<file path="config.mk">
export PLATFORM = ihp-sg13g2
export DESIGN_NAME = alu_pipe
export DESIGN_NICKNAME = d
export VERILOG_FILES = /design/src/rtl/alu_pipe.sv
export SDC_FILE = /design/constraint.sdc
export NUM_CORES = 1
export LEC_CHECK = 0
export BUFFER_PORTS_ARGS = -buffer_cell sg13g2_buf_1
export CAP_MARGIN = 20
export CORE_MARGIN = 22
export CORE_UTILIZATION = 25
export CTS_BUF_LIST = sg13g2_buf_8
export CTS_CLUSTER_DIAMETER = 50
export CTS_CLUSTER_SIZE = 5
export DETAILED_ROUTE_END_ITERATION = 8
export PLACE_DENSITY_LB_ADDON = 0.2
export REMOVE_ABC_BUFFERS = 1
export SYNTH_ARGS = -nofsm -noshare
export SYNTH_HDL_FRONTEND = slang
export SYNTH_SLANG_ARGS = --single-unit
</file>
<file path="constraint.sdc">
create_clock -name i_clk -period 4.5 [get_ports i_clk]
set_input_delay 1.125 -clock i_clk [delete_from_list [all_inputs] [get_ports i_clk]]
set_output_delay 1.125 -clock i_clk [all_outputs]
set_load 0.05 [all_outputs]
</file>
<file path="src/rtl/alu_pipe.sv">
`default_nettype none
// ----------------------------------------------------------------------------
// alu_pipe : two-stage valid/ready ALU (SUB, NAND, ONES, DEC) with a
//            saturating counter of delivered error beats.
// Revision : 1.0 - initial release
// ----------------------------------------------------------------------------
module alu_pipe #(
  parameter int WIDTH = 8,
  parameter int CNT_W = 8
) (
  input  logic             i_clk,
  input  logic             i_rstn,
  input  logic [WIDTH-1:0] i_arg0,
  input  logic [WIDTH-1:0] i_arg1,
  input  logic [1:0]       i_oper,
  input  logic             i_valid,
  output logic             o_ready,
  output logic             o_valid,
  input  logic             i_ready,
  output logic [WIDTH-1:0] o_result,
  output logic [3:0]       o_flag,
  input  logic             i_clr,
  output logic [CNT_W-1:0] o_err_cnt
);

  localparam logic [1:0]       OP_SUB  = 2'b00;
  localparam logic [1:0]       OP_NAND = 2'b01;
  localparam logic [1:0]       OP_ONES = 2'b10;
  localparam logic [CNT_W-1:0] CNT_MAX = {CNT_W{1'b1}};

  logic             s1_valid_q, s1_valid_d;
  logic [WIDTH-1:0] s1_a_q, s1_a_d;
  logic [WIDTH-1:0] s1_b_q, s1_b_d;
  logic [1:0]       s1_op_q, s1_op_d;
  logic             s2_valid_q, s2_valid_d;
  logic [WIDTH-1:0] result_q, result_d;
  logic [3:0]       flag_q, flag_d;
  logic [CNT_W-1:0] err_cnt_q, err_cnt_d;

  logic             s1_load;
  logic             s2_load;
  logic             deliver;
  logic [WIDTH-1:0] diff;
  logic [WIDTH-1:0] res_c;
  logic             ovf_c;
  logic             err_c;
  logic             run;
  logic             nz;

  assign s2_load = s1_valid_q & (~s2_valid_q | i_ready);
  assign s1_load = ~s1_valid_q | s2_load;
  assign deliver = s2_valid_q & i_ready;
  assign diff    = s1_a_q - s1_b_q;

  // Execute stage: operates only on registered S1 operands.
  always_comb begin
    res_c = '0;
    ovf_c = 1'b0;
    err_c = 1'b0;
    run   = 1'b1;
    case (s1_op_q)
      OP_SUB: begin
        res_c = diff;
        ovf_c = (s1_a_q[WIDTH-1] != s1_b_q[WIDTH-1]) &&
                (diff[WIDTH-1] != s1_a_q[WIDTH-1]);
      end
      OP_NAND: begin
        res_c = ~(s1_a_q & s1_b_q);
      end
      OP_ONES: begin
        for (int i = WIDTH - 1; i >= 0; i--) begin
          if (run && s1_a_q[i]) begin
            res_c = res_c + 1'b1;
          end else begin
            run = 1'b0;
          end
        end
      end
      default: begin
        if ((s1_a_q != '0) && ((s1_a_q & (s1_a_q - 1'b1)) == '0)) begin
          for (int i = 0; i < WIDTH; i++) begin
            if (s1_a_q[i]) begin
              res_c = WIDTH'(i);
            end
          end
        end else begin
          err_c = 1'b1;
        end
      end
    endcase
    nz = |res_c;
  end

  always_comb begin
    s1_valid_d = s1_valid_q;
    s1_a_d     = s1_a_q;
    s1_b_d     = s1_b_q;
    s1_op_d    = s1_op_q;
    if (s1_load) begin
      s1_valid_d = i_valid;
      if (i_valid) begin
        s1_a_d  = i_arg0;
        s1_b_d  = i_arg1;
        s1_op_d = i_oper;
      end
    end

    s2_valid_d = s2_valid_q;
    result_d   = result_q;
    flag_d     = flag_q;
    if (s2_load) begin
      s2_valid_d = 1'b1;
      result_d   = res_c;
      flag_d     = {ovf_c, ~res_c[WIDTH-1] & nz, res_c[WIDTH-1] & nz, err_c};
    end else if (i_ready) begin
      s2_valid_d = 1'b0;
    end

    // Clear wins over a same-edge increment.
    err_cnt_d = err_cnt_q;
    if (i_clr) begin
      err_cnt_d = '0;
    end else if (deliver && flag_q[0] && (err_cnt_q != CNT_MAX)) begin
      err_cnt_d = err_cnt_q + 1'b1;
    end
  end

  always_ff @(posedge i_clk or negedge i_rstn) begin
    if (!i_rstn) begin
      s1_valid_q <= 1'b0;
      s1_a_q     <= '0;
      s1_b_q     <= '0;
      s1_op_q    <= '0;
      s2_valid_q <= 1'b0;
      result_q   <= '0;
      flag_q     <= '0;
      err_cnt_q  <= '0;
    end else begin
      s1_valid_q <= s1_valid_d;
      s1_a_q     <= s1_a_d;
      s1_b_q     <= s1_b_d;
      s1_op_q    <= s1_op_d;
      s2_valid_q <= s2_valid_d;
      result_q   <= result_d;
      flag_q     <= flag_d;
      err_cnt_q  <= err_cnt_d;
    end
  end

  assign o_ready   = s1_load;
  assign o_valid   = s2_valid_q;
  assign o_result  = result_q;
  assign o_flag    = flag_q;
  assign o_err_cnt = err_cnt_q;

endmodule
`default_nettype wire

</file>
==> results of run 1 <==
==> flip-flops by register name (all words and copies together), names as in the netlist <==
| register | count |
|---|---|
| o_err_cnt | 8 |
| o_result | 8 |
| s1_a_q | 8 |
| s1_b_q | 8 |
| o_flag | 3 |
| s1_op_q | 2 |
| o_valid | 1 |
| s1_valid_q | 1 |
==> final timing paths <==
kind,start,to,slack (ns),cells past startpoint
setup / recovery,i_ready,o_ready,1.79,3
hold / removal,o_result[0]$_DFFE_PN0P_,o_result[0]$_DFFE_PN0P_,0.28,2
setup reg to reg,s1_a_q[1]$_DFFE_PN0P_,o_flag[2]$_DFFE_PN0P_,2.67,9
hold reg to reg,o_result[0]$_DFFE_PN0P_,o_result[0]$_DFFE_PN0P_,0.28,2
max in group asynchronous,i_rstn,o_err_cnt[7]$_DFFE_PN0P_,2.63,4
min in group asynchronous,i_rstn,s1_a_q[6]$_DFFE_PN0P_,1.19,1
==> worst max-delay path: stages <==
cell	delay (ns)
buf_1	0.08
nand3b_1	0.16
buf_1	0.22
==> Yosys cell counts, types with 2 or more instances <==
| library cell | count | area share (%) |
|---|---|---|
| inv_1 | 10 | 1.2 |
| nor3_1 | 19 | 3.9 |
| nor2b_1 | 7 | 1.4 |
| nand3_1 | 8 | 1.6 |
| nand4_1 | 5 | 1.2 |
| buf_4 | 4 | 1.3 |
| nand2_1 | 23 | 3.8 |
| a21oi_1 | 14 | 2.9 |
| and2_1 | 7 | 1.4 |
| nand2_2 | 2 | 0.49 |
| inv_2 | 2 | 0.33 |
| nor2_1 | 22 | 3.6 |
| buf_8 | 2 | 1.1 |
| a221oi_1 | 9 | 2.9 |
| a21o_1 | 4 | 1.1 |
| xnor2_1 | 7 | 2.3 |
| and3_1 | 2 | 0.57 |
| nand2b_1 | 10 | 2.0 |
| or2_1 | 3 | 0.61 |
| o21ai_1 | 16 | 3.3 |
| dfrbpq_1 | 39 | 43 |
| nand3b_1 | 4 | 1.1 |
| buf_1 | 7 | 1.1 |
| nor4_1 | 7 | 1.7 |
| a22oi_1 | 4 | 0.98 |
| mux2_1 | 23 | 9.4 |
| xor2_1 | 4 | 1.3 |
==> cells by family (layout without fill, tap and decap cells) <==
group	count (synthesis)	in the layout	share of synthesized area, %
xor gates and xnor gates	11	11	3.592
DFF	39	39	42.98
and+or+nand+nor	126	126	26.00
AOI/OAI and AO/OA	47	47	11.18
buffers and inverters	27	89	6.408
muxes	24	24	9.837
==> per-layer routing <==
| layer | GRT usage, % | up-vias | share of wire [%] |
|---|---|---|---|
| Metal1 | - | 1130 | - |
| Metal2 | 9.668 | 955 | 49 |
| Metal3 | 6.966 | 31 | 49 |
| Metal4 | 0 | 0 | 1.8 |
| Metal5 | 0 | - | 0 |
==> area by class of cell <==
cell class,instances,share of cell area [%]
repair buffers,67,9.857
clock inverters,1,0.1103
flip-flops and latches,39,38.73
multi-input cells,208,45.61
clock buffers,9,4.303
inverters,12,1.398
==> stage by stage <==
| step | cell area, um^2 | instances |
|---|---|---|
| final | 4933 | 336 |
| after global routing | 4933 | 336 |
| after CTS | 4933 | 336 |
| after detailed placement | 4716 | 326 |
| after global placement | 4716 | 326 |
| after floorplan | 4229 | 259 |
==> power breakdown <==
group	internal (W)	switching (W)	total (W)
clock network	0.000147	0.0000930	0.000241
logic	0.000101	0.000181	0.000282
registers	0.000536	0.0000296	0.000565
==> results.md, run 1 <==
- Outcome: finished, final reports clean
- RSZ-0062 raised after global routing: no
- Post-synth top flop: dfrbpq_1
- Crit start category: primary input
- Die W: around 180 um
- Routed wire length: 9132 um
- First-pass GRT wire length: 14,120 um
- WL/cell: roughly 27 um
- Setup TNS: 0 ns
- Wl on Metal2: 4455 um
- Fin util: roughly 28%
- # Post-CTS Setup Buffers: 0
- Placer Congestion: 0.4984
- First-pass iteration count of the detailed router: 4
- Max Slew Vio Count: 0
- Row cnt: 35
- Final Worst Setup Slack: between 1.5 and 2 ns
- Metal3 WL: between 4000 and 5000 um
- Final HPWL DP: between 7000 and 8000 um
- Worst Clk Skew: 0.004174 ns
- Largest net degree at the start of global routing: 9
- GRT overflow: 0
- Vias in the first global route: 2,182
- Antenna diode count: 0
- Chip height: 177.3 um
- Gr usage total: under 10%
- PwrDens: 220.5 mW/mm^2
- Layout area overhead: 10.98%
- CTS tree: done
- Initial Util: 25.27%
- Worst endpoint required time: 3.38 ns
- Clock transition at the registers of the reported paths: 0.03 ns
- DIE AREA: 0.03145 mm^2
- Ys Warns: 1
- Fmax: 0.3687 GHz
- Post-CTS sizing: 0
- Critical path peak fanout: 3
- Crit path DAT: 1.59 ns
- Most common cell after layout, fill and taps aside: buf_1
- Register area: between 0.0015 and 0.002 mm^2
- Peak VDD IR: about 0.0015 V
- Cells after Synth: 274
- Static leakage: 807.2 nW
- Number of remaining DRC errors: 0
- Remaining antenna violation count: 0
- Hold Worst Slack: ~0.28 ns
- Fillers: 1,215
- Routed vias/inst: 6.298
- CTS Buf Count: 9
- Post-layout power: ~0.0011 W
- Final min period: ~2.7 ns
- Root buffer cell: buf_8
- Max_slew headroom: between 80% and 90%
- WL Metal4: around 160 um
- Boundary Pins: 45
- Period utilization: 60.27%
- Max clock buf depth: 2
- Max-cap viol count: 0
- Clock Latency Late Sink: 0.17 ns
- Via count: around 2,100
- DRT iter0 DRCs: 82
- Hold-fix buffers, CTS: 0
- Final Setup Violations: 0
- Commonest cells after routing, fill and taps aside: 67 x buf_1, 39 x dfrbpq_1, 23 x nand2_1, 23 x mux2_1, 22 x nor2_1
- Max-fanout violation count: 0
- Clk sinks: 39
- H-tree Lvls: 3
- Fin. Hold Viols: 0
- Synth cell types: 37
- Initial antenna violation count: 0
- Hold WC Path Type: register to register
- CP Class: primary input to output port
- Core Area: between 0.015 and 0.02 mm^2
- Critical Path Sink Type: output port
- Nets: between 300 and 400
- Mapped Area: 0.004445 mm^2
- Tapcells: 0
- #FFs+latches synth: 39
- Share of cells above drive strength 1: 5.655%
- Slew @ Worst Pin: 0.2983 ns
- Mean Syn Cell Area: 16.22 um^2
- Port Buf Inserts: 44
- Post-place setup slack: about 1.8 ns
- Sequential area share after synthesis: 42.98%
- Multi-input gate area: 0.002250 mm^2
Power figures use the tool's default switching activity.
==> inputs of run 2 (changes only) <==
==> constraint.sdc (replaced) <==
create_clock -name i_clk -period 2.68 [get_ports i_clk]
set_input_delay 0.67 -clock i_clk [delete_from_list [all_inputs] [get_ports i_clk]]
set_output_delay 0.67 -clock i_clk [all_outputs]
set_load 0.05 [all_outputs]
==> results.md, run 2 (synthesis gave the netlist of run 1 again) <==
- Crit Reg-Reg Endpoint: o_flag[2]$_DFFE_PN0P_
- Max_slew headroom: 86.10% (-2.0 points)
- Final Setup Violations: 0 (unchanged)
- Vias in the first global route: 2,178 (-0.18%)
- Crit start category: primary input
- Routed vias/inst: 6.214 (-1.3%)
- Delay-heaviest family, CP: buffers and inverters
- CTS Buf Count: 9 (unchanged)
- Period utilization: 66.55%
- Hold EP: o_result[6]$_DFFE_PN0P_
- Crit path largest cell delay: 0.22 ns (about the same)
- Nets: 361 (+0.28%)
- Antenna diode count: 0 (unchanged)
- Fin. Hold Viols: 0 (unchanged)
- CP Class: primary input to output port
- Max Slew Vio Count: 0 (unchanged)
- Hold_sp: o_result[6]$_DFFE_PN0P_
- H-tree Lvls: 3 (unchanged)
- Fillers: 1,226 (+0.91%)
- DRT iter0 DRCs: 107 (+30%)
- Max clock buf depth: 2 (unchanged)
- Share of cells above drive strength 1: 5.935% (+0.28 points)
- GRT overflow: 0 (unchanged)
- Max-cap viol count: 0 (unchanged)
- First-pass iteration count of the detailed router: 4 (unchanged)
- Hold WC Path Type: register to register
- Final min period: around 1.8 ns
- R2R cell count: 9 (unchanged)
- Via count: 2,094 (-1.0%)
- Slew @ Worst Pin: 0.3484 ns (+0.05011 ns)
- Crit path DAT: 1.11 ns (-0.48 ns)
- Setup TNS: 0 ns (unchanged)
- Layout area overhead: 11.18%
- Largest net degree at the start of global routing: 9 (unchanged)
- Clk sinks: 39 (unchanged)
- Chip height: 177.3 um (unchanged)
- # Post-CTS Setup Buffers: 0 (unchanged)
- Gr usage total: 4.096% (+0.013 points)
- Initial Util: 25.27% (unchanged)
- Post-CTS sizing: 0 (unchanged)
- Most common cell after layout, fill and taps aside: buf_1
- Remaining antenna violation count: 0 (unchanged)
- CTS tree: done
- FF-to-FF Start: s1_a_q[1]$_DFFE_PN0P_
- Routed wire length: 9161 um (+0.32%)
- Placer Congestion: 0.4904 (-1.6%)
- RSZ-0062 raised after global routing: no
- Root buffer cell: buf_8
- DIE AREA: 0.03145 mm^2 (unchanged)
- Worst Clk Skew: 0.003818 ns (-0.0003564 ns)
- Crit path cell chain: buf_1, nand3b_1, buf_1
- WL/cell: 27.18 um (about the same)
- Max-fanout violation count: 0 (unchanged)
- Hold path depth: 2 (unchanged)
- Final HPWL DP: 7454 um (+0.35%)
- First-pass GRT wire length: 14,190 um (+0.51%)
- Crit-path most repeated cell: buf_1
- Die W: 177.3 um (unchanged)
- Port Buf Inserts: 44 (unchanged)
- WP buf/inv: 2 (unchanged)
- Clock transition at the registers of the reported paths: 0.03 ns (about the same)
- Clock Latency Late Sink: 0.17 ns (about the same)
- Critical Path Sink Type: output port
- Commonest cells after routing, fill and taps aside: 67 x buf_1, 39 x dfrbpq_1, 23 x nand2_1, 23 x mux2_1, 22 x nor2_1
- Critical path peak fanout: 3 (unchanged)
- R2R Setup Slk: 0.91 ns (-1.76 ns)
- Hold-fix buffers, CTS: 0 (unchanged)
- Worst endpoint required time: 2.01 ns (-1.37 ns)
- Area post-placement: 0.004725 mm^2 (+0.19%)
- Number of remaining DRC errors: 0 (unchanged)
- Boundary Pins: 45 (unchanged)
- Final instance area: 0.004942 mm^2 (+0.18%)
- PwrDens: 367.8 mW/mm^2 (+67%)
- Outcome: finished, final reports clean
- Core Area: 0.01759 mm^2 (unchanged)
- Tapcells: 0 (unchanged)
- Static leakage: 804.6 nW (-0.32%)
- Fmax: 0.5607 GHz
- Peak VDD IR: 0.005534 V (+260%)
- Initial antenna violation count: 0 (unchanged)
- Slowest library cell on the worst path: buf_1
- Row cnt: 35 (unchanged)
## run 2: cell types whose count changed in the layout (fill, tap and decap cells not counted), sizes merged
cell / change
buf: +1
## run 2: layer usage
metal   vias up  global-route usage [%]  wire, um
Metal2      927                   9.508      4446
Metal1     1128                       -         -
Metal3       39                   7.133      4481
Metal4        0                       0       233
Metal5        -                       0         0
## run 2: final cells by class
| type | instances | area, um^2 | share of cell area, % |
|---|---|---|---|
| Clock buffer | 9 | 212.3 | 4.295 |
| Clock inverter | 1 | 5.443 | 0.1101 |
| Inverter | 12 | 68.95 | 1.395 |
| Multi-Input combinational cell | 208 | 2250 | 45.52 |
| Sequential cell | 39 | 1911 | 38.66 |
| Timing Repair Buffer | 68 | 495.3 | 10.02 |
## run 2: worst reg2reg max path: stages (launching register included)
cell and delay (ns):
dfrbpq_1 0.21, buf_1 0.14, nor4_1 0.25, xnor2_1 0.15, and2_1 0.12, nor4_1 0.07, a221oi_1 0.25, nand4_1 0.16
nor4_1 0.18, a221oi_1 0.10
## run 2: worst max-delay path by stage
stage / cells past startpoint / to / from / slack [ns]
after floorplan: 3 / s1_a_q[0]$_DFFE_PN0P_ / i_ready / 0.70
after global placement: 5 / s1_a_q[1]$_DFFE_PN0P_ / i_ready / 0.87
after detailed placement: 5 / s1_a_q[3]$_DFFE_PN0P_ / i_ready / 0.86
after CTS: 3 / o_ready / i_ready / 0.87
after global routing: 9 / o_flag[2]$_DFFE_PN0P_ / s1_a_q[1]$_DFFE_PN0P_ / 0.70
final: 3 / o_ready / i_ready / 0.90
## run 2: report_power, final
part	internal, W	switching [W]	total [W]
clock network	0.000247	0.000151	0.000399
registers	0.000899	0.0000532	0.000953
logic	0.000170	0.000296	0.000466
## run 2: stage by stage
stage	power (W)	cells	worst slack, ns	hold slack [ns]	util (%)
finish	0.001818	337	0.8964	0.2817	28.10
global route	0.001910	337	0.6985	0.3163	28.10
CTS	0.001840	337	0.8707	0.2891	28.10
detailed placement	0.001433	327	0.8590	0.2814	26.86
global placement	0.001431	327	0.8655	0.2773	26.86
floorplan	0.001291	259	0.7040	0.2943	-
==> inputs of run 3 (changes only) <==
==> constraint.sdc (replaced) <==
create_clock -name i_clk -period 1.6 [get_ports i_clk]
set_input_delay 0.4 -clock i_clk [delete_from_list [all_inputs] [get_ports i_clk]]
set_output_delay 0.4 -clock i_clk [all_outputs]
set_load 0.05 [all_outputs]
==> results.md, run 3 (synthesis gave the netlist of run 1 again) <==
- Period utilization: 95.86%
- Critical Path Sink Type: register
- Metal3 WL: 4686 um (+4.6%)
- Clock transition at the registers of the reported paths: 0.03 ns (about the same)
- Root buffer cell: buf_8
- Register area: 0.001918 mm^2 (+0.38%)
- Hold_sp: o_result[6]$_DFFE_PN0P_
- Die W: 177.3 um (unchanged)
- Final instance area: 0.005320 mm^2 (+7.6%)
- Max-cap viol count: 0 (unchanged)
- Max clock buf depth: 2 (unchanged)
- WL/cell: 26.53 um (-2.4%)
- Initial antenna violation count: 0 (unchanged)
- RSZ-0062 raised after global routing: yes
- Peak VDD IR: 0.007422 V (+34%)
- CP Class: register to register
- Final Worst Setup Slack: 0.06630 ns (-0.8301 ns)
- Multi-input gate area: 0.002344 mm^2 (+4.2%)
- WL Metal4: 149 um (-36%)
- Placer Congestion: 0.4899 (-0.10%)
- DIE AREA: 0.03145 mm^2 (unchanged)
- Post-place setup slack: -0.06679 ns (-0.9258 ns)
- Row cnt: 35 (unchanged)
- Fmax: 0.6520 GHz
- Core Area: 0.01759 mm^2 (unchanged)
- CTS tree: done
- Initial Util: 25.27% (unchanged)
- Boundary Pins: 45 (unchanged)
- Routed wire length: 9791 um (+6.9%)
- GRT overflow: 0 (unchanged)
- Hold WC Path Type: register to register
- Vias in the first global route: 2,303 (+5.7%)
- H-tree Lvls: 3 (unchanged)
- DRT iter0 DRCs: 72 (-33%)
- Fillers: 1,210 (-1.3%)
- Remaining antenna violation count: 0 (unchanged)
- Wl on Metal2: 4954 um (+11%)
- CTS Buf Count: 9 (unchanged)
- Via count: 2,198 (+5.0%)
- Hold-fix buffers, CTS: 0 (unchanged)
- Outcome: finished, final reports clean
- Critical path peak fanout: 6 (+3)
- Static leakage: 784.3 nW (-2.5%)
- Max-fanout violation count: 0 (unchanged)
- Gr usage total: 4.255% (+0.16 points)
- Port Buf Inserts: 44 (unchanged)
- Clk sinks: 39 (unchanged)
- First-pass iteration count of the detailed router: 5 (+1)
- Area post-placement: 0.004908 mm^2 (+3.9%)
- Final Setup Violations: 0 (unchanged)
- Setup crit start: s1_b_q[0]$_DFFE_PN0P_
- Routed vias/inst: 5.957 (-4.1%)
- Max Slew Vio Count: 0 (unchanged)
- Crit path DAT: 1.59 ns (+0.48 ns)
- Max_slew headroom: 90.64% (+4.5 points)
- Hold Worst Slack: 0.2821 ns (+0.0004430 ns)
- Worst Clk Skew: 0.004753 ns (+0.0009350 ns)
- R2R Setup Slk: 0.07 ns (-0.84 ns)
- FF-to-FF Start: s1_b_q[0]$_DFFE_PN0P_
- Crit start category: register
- Fin. Hold Viols: 0 (unchanged)
- Slew @ Worst Pin: 0.2346 ns (-0.1138 ns)
- Nets: 393 (+8.9%)
- Chip height: 177.3 um (unchanged)
- Final min period: between 1.5 and 2 ns
- Number of remaining DRC errors: 0 (unchanged)
- Final HPWL DP: 7716 um (+3.5%)
- Worst endpoint required time: 1.65 ns (-0.36 ns)
- Layout area overhead: 19.67%
- Most common cell after layout, fill and taps aside: buf_1
- Setup TNS: 0 ns (unchanged)
- Antenna diode count: 0 (unchanged)
- Tapcells: 0 (unchanged)
- Commonest cells after routing, fill and taps aside: 91 x buf_1, 35 x dfrbpq_1, 23 x mux2_1
- Largest net degree at the start of global routing: 9 (unchanged)
- Share of cells above drive strength 1: 12.20% (+6.3 points)
- PwrDens: 594.0 mW/mm^2 (+61%)
- First-pass GRT wire length: 14,910 um (+5.1%)
- Clock Latency Late Sink: 0.17 ns (about the same)
==> run 3: final cells by class <==
class,count,share of cell area (%)
Clock inverter,1,0.1023
Sequential cell,39,36.05
Clock buffer,9,3.990
Multi-Input combinational cell,208,44.07
Timing Repair Buffer,100,14.50
Inverter,12,1.296
==> run 3: per-stage QoR <==
stage | cells | total power, W | utilization, %
after global placement | 349 | 0.002438 | 27.90
after detailed placement | 349 | 0.002443 | 27.90
final | 369 | 0.003160 | 30.24
after CTS | 360 | 0.003146 | 29.38
after floorplan | 259 | 0.002163 | -
after global routing | 369 | 0.003326 | 30.24
==> run 3: timing repair <==
item	CTS	global route
gates resized for setup	4	14
pin swaps	1	13
setup buffers	1	9
setup endpoints to repair	1	5
gates cloned	0	0
==> run 3: worst max-delay path, cell delays in order, from the launching register on <==
cell	delay, ns
dfrbpq_1	0.18
nor2b_2	0.12
buf_1	0.09
nor3_2	0.05
buf_1	0.10
nor4_2	0.19
nor4_2	0.08
nor3_2	0.21
nor2_2	0.06
a221oi_1	0.18
a21o_1	0.14
==> run 3: worst paths after layout <==
kind                                           endpoint  cells past startpoint
worst max register to register  o_result[7]$_DFFE_PN0P_                     10
min in group asynchronous         s1_b_q[7]$_DFFE_PN0P_                      1
max in group asynchronous         s1_a_q[7]$_DFFE_PN0P_                      3
worst min-delay path            o_result[6]$_DFFE_PN0P_                      2
worst min register to register  o_result[6]$_DFFE_PN0P_                      2
worst max-delay path            o_result[7]$_DFFE_PN0P_                     10
==> run 3: where the power goes <==
| part | switching, W | total (W) | internal [W] |
|---|---|---|---|
| clock | 0.000263 | 0.000678 | 0.000414 |
| sequential | 0.0000870 | 0.00160 | 0.00151 |
| combinational | 0.000537 | 0.000884 | 0.000347 |
| total | 0.000887 | 0.00316 | 0.00227 |
==> run 3: metal layers <==
metal / GRT usage, % / part of all wire (%) / vias to the layer above
Metal1: - / - / 1191
Metal2: 9.712 / 51 / 979
Metal3: 7.532 / 48 / 28
Metal4: 0 / 1.5 / 0
Metal5: 0 / 0 / -
